==> config.mk <==
export PLATFORM = asap7
export DESIGN_NAME = multicycle_controller
export DESIGN_NICKNAME = d
export VERILOG_FILES = /design/src/rtl/core_pkg.sv /design/src/rtl/wait_timer.sv /design/src/rtl/multicycle_controller.sv
export SDC_FILE = /design/constraint.sdc
export NUM_CORES = 1
export LEC_CHECK = 0
export ABC_CLOCK_PERIOD_IN_PS = 700
export BUFFER_PORTS_ARGS = -buffer_cell BUFx2_ASAP7_75t_R
export CELL_PAD_IN_SITES_DETAIL_PLACEMENT = 0
export CELL_PAD_IN_SITES_GLOBAL_PLACEMENT = 1
export CORE_MARGIN = 1
export CORE_UTILIZATION = 30
export CORNER = TC
export DETAILED_ROUTE_END_ITERATION = 8
export PLACE_DENSITY_LB_ADDON = 0.1
export SYNTH_ARGS = -nofsm -noshare
export SYNTH_HDL_FRONTEND = slang
export SYNTH_SLANG_ARGS = --single-unit
==> constraint.sdc <==
# times in ps, capacitances in fF
create_clock -name clk -period 700 [get_ports clk]
set_input_delay 140 -clock clk [delete_from_list [all_inputs] [get_ports clk]]
set_output_delay 140 -clock clk [all_outputs]
set_load 2 [all_outputs]
==> src/rtl/core_pkg.sv <==
// Shared opcode constants, FSM state encoding and decode helpers for the
// multicycle sequencer and the datapath/decoder that reuse them.
package core_pkg;

  localparam logic [6:0] OP_LOAD   = 7'b0000011;
  localparam logic [6:0] OP_STORE  = 7'b0100011;
  localparam logic [6:0] OP_ALU_R  = 7'b0110011;
  localparam logic [6:0] OP_ALU_I  = 7'b0010011;
  localparam logic [6:0] OP_BRANCH = 7'b1100011;
  localparam logic [6:0] OP_LUI    = 7'b0110111;
  localparam logic [6:0] OP_JAL    = 7'b1101111;

  typedef enum logic [2:0] {
    ST_FETCH  = 3'd0,
    ST_DECODE = 3'd1,
    ST_EXEC   = 3'd2,
    ST_MEM    = 3'd3,
    ST_WB     = 3'd4,
    ST_TRAP   = 3'd5
  } state_t;

  function automatic logic opcode_legal(input logic [6:0] op, input logic jal_ok);
    case (op)
      OP_LOAD, OP_STORE, OP_ALU_R, OP_ALU_I, OP_BRANCH, OP_LUI: opcode_legal = 1'b1;
      OP_JAL:  opcode_legal = jal_ok;
      default: opcode_legal = 1'b0;
    endcase
  endfunction

  // Operand B comes from the immediate for everything except R-ALU and branch.
  function automatic logic uses_imm(input logic [6:0] op);
    case (op)
      OP_ALU_I, OP_LOAD, OP_STORE, OP_LUI, OP_JAL: uses_imm = 1'b1;
      default: uses_imm = 1'b0;
    endcase
  endfunction

endpackage

==> src/rtl/wait_timer.sv <==
// 8-bit handshake wait counter; expired is high while the count sits at limit.
module wait_timer (
  input  logic       clk,
  input  logic       rst_n,
  input  logic       clear,
  input  logic       tick,
  input  logic [7:0] limit,
  output logic       expired
);

  logic [7:0] count_reg;

  always_ff @(posedge clk or negedge rst_n) begin
    if (!rst_n) begin
      count_reg <= '0;
    end else if (clear) begin
      count_reg <= '0;
    end else if (tick && (count_reg != 8'hFF)) begin
      count_reg <= count_reg + 8'd1;
    end
  end

  assign expired = (count_reg == limit);

endmodule

==> src/rtl/multicycle_controller.sv <==
// Multicycle instruction sequencer: FETCH/DECODE/EXEC/MEM/WB with a sticky
// TRAP for illegal opcodes and memory handshake timeouts.
module multicycle_controller
  import core_pkg::*;
#(
  parameter int TIMEOUT_CYCLES = 15,
  parameter int SUPPORT_JUMP   = 1
) (
  input  logic        clk,
  input  logic        rst_n,
  input  logic [31:0] instr,
  output logic        imem_req,
  input  logic        imem_ack,
  output logic        dmem_req,
  input  logic        dmem_ack,
  input  logic        branch_taken,
  output logic        reg_w_en,
  output logic        dmem_w_en,
  output logic        dmem_alu_sel,
  output logic        reg_imm_sel,
  output logic        ir_en,
  output logic        pc_en,
  output logic        pc_branch_sel,
  output logic        trap,
  output logic        bus_err,
  output logic [2:0]  state
);

  localparam logic [7:0] TIMEOUT_LIMIT = 8'(TIMEOUT_CYCLES);
  localparam logic       JAL_OK        = (SUPPORT_JUMP != 0);

  state_t     state_reg, state_next;
  logic [6:0] opcode_reg;
  logic [2:0] funct3_reg;
  logic       bus_err_reg, bus_err_next;
  logic       timer_clear, timer_tick, timer_expired;

  logic is_load, is_store, is_branch, is_jal;
  assign is_load   = (opcode_reg == OP_LOAD);
  assign is_store  = (opcode_reg == OP_STORE);
  assign is_branch = (opcode_reg == OP_BRANCH);
  assign is_jal    = (opcode_reg == OP_JAL);

  // funct3 is held for the datapath ALU decode; the sequencer never looks at it.
  logic unused_bits;
  assign unused_bits = ^{instr[31:15], instr[11:7], funct3_reg};

  wait_timer u_wait_timer (
    .clk     (clk),
    .rst_n   (rst_n),
    .clear   (timer_clear),
    .tick    (timer_tick),
    .limit   (TIMEOUT_LIMIT),
    .expired (timer_expired)
  );

  always_ff @(posedge clk or negedge rst_n) begin
    if (!rst_n) begin
      state_reg   <= ST_FETCH;
      opcode_reg  <= '0;
      funct3_reg  <= '0;
      bus_err_reg <= 1'b0;
    end else begin
      state_reg   <= state_next;
      bus_err_reg <= bus_err_next;
      if (ir_en) begin
        opcode_reg <= instr[6:0];
        funct3_reg <= instr[14:12];
      end
    end
  end

  always_comb begin
    state_next    = state_reg;
    bus_err_next  = bus_err_reg;
    timer_clear   = 1'b0;
    timer_tick    = 1'b0;
    ir_en         = 1'b0;
    pc_en         = 1'b0;
    pc_branch_sel = 1'b0;
    imem_req      = (state_reg == ST_FETCH);
    dmem_req      = (state_reg == ST_MEM);
    dmem_w_en     = (state_reg == ST_MEM) && is_store;
    reg_w_en      = (state_reg == ST_WB);
    trap          = (state_reg == ST_TRAP);
    reg_imm_sel   = uses_imm(opcode_reg);
    dmem_alu_sel  = !is_load;

    case (state_reg)
      ST_FETCH: begin
        if (imem_ack) begin
          ir_en      = 1'b1;
          state_next = ST_DECODE;
        end else if (timer_expired) begin
          state_next   = ST_TRAP;
          bus_err_next = 1'b1;
        end else begin
          timer_tick = 1'b1;
        end
      end
      ST_DECODE: begin
        state_next = opcode_legal(opcode_reg, JAL_OK) ? ST_EXEC : ST_TRAP;
      end
      ST_EXEC: begin
        if (is_load || is_store) begin
          state_next  = ST_MEM;
          timer_clear = 1'b1;
        end else if (is_branch) begin
          state_next    = ST_FETCH;
          timer_clear   = 1'b1;
          pc_en         = 1'b1;
          pc_branch_sel = branch_taken;
        end else begin
          state_next = ST_WB;
        end
      end
      ST_MEM: begin
        if (dmem_ack) begin
          if (is_store) begin
            state_next  = ST_FETCH;
            timer_clear = 1'b1;
            pc_en       = 1'b1;
          end else begin
            state_next = ST_WB;
          end
        end else if (timer_expired) begin
          state_next   = ST_TRAP;
          bus_err_next = 1'b1;
        end else begin
          timer_tick = 1'b1;
        end
      end
      ST_WB: begin
        state_next    = ST_FETCH;
        timer_clear   = 1'b1;
        pc_en         = 1'b1;
        pc_branch_sel = is_jal;
      end
      ST_TRAP: begin
        state_next = ST_TRAP;
      end
      default: begin
        state_next = ST_FETCH;
      end
    endcase
  end

  assign bus_err = bus_err_reg;
  assign state   = state_reg;

endmodule

# After elaboration in Yosys (flattened, before gate mapping)
# Index checks and enable logic that the tools add are counted.
[classes] n_addsub=1 eq_ne=16 muxes=33 n_reduce_logical=10
[ops] operator="$eq 7x6->1 const B" count=3
[ops] operator="$mux 3" count=7
[ops] operator="$mux 1" count=18
[ops] operator="$mux 8" count=2
[ops] operator="$pmux 3 s5" count=1
[ops] operator="$eq 7x7->1 const B" count=2
[ops] operator="$add 8x1->8 const B" count=1
[ops] operator="$eq 8x4->1 const B" count=1
[ops] operator="$ne 8x8->1 const B" count=1
[ops] operator="$eq 7x2->1 const B" count=1
[ops] operator="$eq 7x5->1 const B" count=1
[ops] operator="$reduce_or 7->1" count=1
[ops] operator="$eq 3x2->1 const B" count=2
[ops] operator="$eq 3x3->1 const B" count=2
[ops] operator="$pmux 1 s2" count=3
[ops] operator="$pmux 1 s3" count=2
[ops] operator="$reduce_or 5->1" count=1
[ops] operator="$ne 2x2->1 const B" count=2
[ops] operator="$reduce_bool 2->1" count=2
[ops] operator="$eq 3x1->1 const B" count=1
[ops] operator="$logic_not 3->1" count=1
[ops] operator="$reduce_and 3->1" count=1
[ops] operator="$logic_and 1x1->1" count=2
[ops] operator="$logic_not 1->1" count=1
[ops] operator="$logic_or 1x1->1" count=1
[totals] register_bits=19 in_bits=37 output_inout_bits=14 elab_cells=64

# Logic depth before layout (Yosys ltp)
[depth] depth_word=7 ltp_mapped=7 mapped_depth_nobuf=5

# Modules after synthesis
# A second synthesis with hierarchy kept.
[hier_totals] hier_cells=145 area_unflattened_um2=20.135
[by_module_without_submodules] mod="multicycle_controller" instances=1 cells_each=94 area_each_um2=12.291 seq_area_each_um2=4.170
[by_module_without_submodules] mod="wait_timer" instances=1 cells_each=51 area_each_um2=7.844 seq_area_each_um2=3.033

# Least setup slack after synthesis
# Ideal clock, no wire load.
[synth_timing] kind="input -> output" start="in dmem_ack" end="out pc_en" arrival_ps=226.0 path_slack_ps=334.0 path_stages=4 n_path_buf=0 path_cell_list="INVx1 -> OR4x1 -> OA22x2 -> NAND2x1"
[synth_between] elab_chain_len=2
[synth_lines] item="start: declaration" line="multicycle_controller.sv:15" source="input logic dmem_ack,"
[synth_lines] item="$mux 1" line="multicycle_controller.sv:118" source="if (dmem_ack) begin"
[synth_lines] item="$pmux 1 s3" line="multicycle_controller.sv:89" source="case (state_reg)"
[synth_lines] item="end: declaration" line="multicycle_controller.sv:22" source="output logic pc_en,"
# Every way passes these cells.

# Worst setup path after layout
[layout_timing] start="reg state_reg[2], in the netlist state[2]" end="out pc_en"
[layout_between] elab_chain_len=2 word_cells_on_any_way=4
[layout_lines] item="start: declaration" line="multicycle_controller.sv:32" source="state_t state_reg, state_next;"
[layout_lines] item="start signal: assignment" line="multicycle_controller.sv:64" source="state_reg <= state_next;"
[layout_lines] item="$eq 3x3->1 / $eq 3x2->1 (equally long branches)" line="multicycle_controller.sv:89"
[layout_lines] item="$pmux 1 s3 (*)" line="multicycle_controller.sv:89"
# Every way passes the cells marked *; elsewhere a longest branch is shown, timed or not.

==> impl_metrics.ini <==
[finish]
final_nets = 225
nFillCells = 319
final_layout_size_suffix_gt1_frac = 0.289
postLayoutCoreUtil = 0.364
fin_area_um2 = 22.9
antennaDiodeCount = 0
syn_to_final_growth_pct = 17.1
largest_reg_flops = 8

[yosys]
synthCells = 153
yosys-top-cells-area = DFFASRHQNx1 37%, NOR2x1 8.5%, AND3x1 5.8%
syn_area_um2 = 19.6
ys_seq_area_frac = 0.368
yosys.area.top_type_share = 0.368
syn_avg_cell_area_um2 = 0.128
synth-main-ff-cell = DFFASRHQNx1
synth-async-reset-ratio = 1.00
yosys_warnings = 1
synth-seq-cells = 19
synth_top_cell_by_area = DFFASRHQNx1
synth_cell_type_count = 32

[cts]
cts_setup_buffers = 0
clk_latency_ps = 46
ctsHtreeMaxLevel = 1
cts-resized-gates = 0
cts_hold_buf = 0
cts_sinks = 19
cts_tree = built
clkTransAtPathRegs_ps = 33
clk_path_buf_depth = 2
root_buffer = BUFx2
cts_made_buffers = 3

[routing]
drt_pass1_iterations = 3
vias = 1519
drtIter0Drc = 26
via_per_inst = 6.20
ant_nets = 0
drc = 0
wl_per_cell_um = 1.62
wl_um = 398

[setup_path]
path_class = flop to primary output
arrival_ps = 304
crit_fanout = 7
cp-start-kind = flop
end_kind = primary output
cp.required_ps = 560

[run_status]
outcome = complete, no violations

[global_route]
grt_pass1_wl_um = 639
grt_max_degree = 20
grt_pass1_vias = 1387
grt-ovfl-total = 0
grt_usage = 0.0494

[placement]
port-buffer-count = 25
place_ws_ps = 290
place_area_um2 = 22.6
place.gp.congestion = 0.588
dp_hpwl_um = 305

[floorplan]
fp.dieH_um = 10.1
die_w_um = 10.1
fp-row-count = 29
design.core.area_um2 = 63.0
start_util = 0.311
io_pins = 51
die_area_um2 = 102

[sta]
fin_crit_ps = 444
slew_headroom = 0.549
slew_viol_final = 0
hold_ws_ps = 54.8
fin_ws_ps = 256
worst_slew_pin_slew_ps = 144
fin_tns_setup_ps = 0
fin_worst_skew_ps = 3.65
finalHoldViolCount = 0
fin_crit_sh = 0.634
fmax_mhz = 2250
rsz0062_at_grt = false
setup_viol = 0

[job]
maxCapViolCount = 0

[worst_hold_path]
hold_path.class = flop to flop

[pwr]
leakagePower_nw = 15.7
power_density_nw_per_um2 = 6790
peakVddDrop_mv = 0.937
## cell type report
type                    count  area [um2]  area share
multi-input cells         104        10.3       0.450
flip-flops and latches     19        7.20       0.314
repair buffers             25        1.82      0.0795
inverters                  16       0.758      0.0331
well taps                  58        1.69      0.0738
clock buffers               4       0.292      0.0127
tie cells                  19       0.831      0.0363
## synth_stat cells (2+ instances only)
cell type,instances
INVx3,2
OAI21x1,3
AND4x1,6
OR4x1,4
OR5x1,3
BUFx2,8
OA21x2,3
OA211x2,3
NOR2x1,19
AND3x1,13
AO32x1,2
OR4x2,2
BUFx6f,4
DFFASRHQNx1,19
INVx1,14
AO21x1,10
OR3x1,6
NAND2x1,11
AND2x2,8
## per-stage QoR
stage | instances | total power [mW]
after floorplan | 171 | 0.135
after global placement | 241 | 0.140
final | 245 | 0.156
after global routing | 245 | 0.163
after CTS | 245 | 0.157
after detailed placement | 241 | 0.141
## where the power goes
part           internal, mW  switching (mW)
logic                0.0374          0.0394
registers            0.0405          0.0223
clock network       0.00585          0.0102
total                0.0837          0.0718
## critical path, stage by stage (launching register included)
cell and delay [ps]:
DFFASRHQNx1 91, INVx3 22, OR3x1 39, OR5x1 60
NAND2x1 19, BUFx2 23
## cells by family (layout without fill, tap and decap cells)
group | Yosys count | after routing | synth area share
AOI/OAI and AO/OA | 28 | 28 | 0.165
and+or+nand+nor | 75 | 75 | 0.354
other | 1 | 19 | 0.00223
xor gates and xnor gates | 1 | 1 | 0.00819
buffers and inverters | 29 | 45 | 0.103
DFF | 19 | 19 | 0.368
## layout by cell type (no fill, tap or decap), drive strengths merged
cell type,instances
OA211,3
OAI22,1
OR3,6
AND4,7
NAND2,11
AND3,14
AO221,2
OR5,4
OA31,1
OA22,1
AOI21,1
DFFASRHQN,19
AND2,8
XNOR2,1
OAI21,3
TIEHI,19
AO32,2
AOI211,1
AO21,10
OA21,3
OR4,6
NOR2,19
INV,16
BUF,29
## routing by layer
layer | vias to the layer above | wire (um) | GRT usage | part of all wire
M7 | - | 0 | 0 | 0
M6 | 0 | 0 | 0 | 0
M5 | 0 | 13 | 0.0139 | 0.033
M4 | 18 | 27 | 0.0174 | 0.068
M3 | 73 | 190 | 0.0960 | 0.48
M2 | 850 | 167 | 0.113 | 0.42
M1 | 578 | - | - | -
## final timing paths
path                               start                         to  slack, ps  cells after the start
worst max-delay path            state[2]                      pc_en        256                      5
worst min-delay path             bus_err                    bus_err         55                      1
worst max register to register  state[0]  u_wait_timer.count_reg[0]        381                      5
worst min register to register   bus_err                    bus_err         55                      1
max in group asynchronous          rst_n              opcode_reg[2]        578                      1
min in group asynchronous          rst_n  u_wait_timer.count_reg[6]         98                      1
Power figures use the tool's default switching activity.
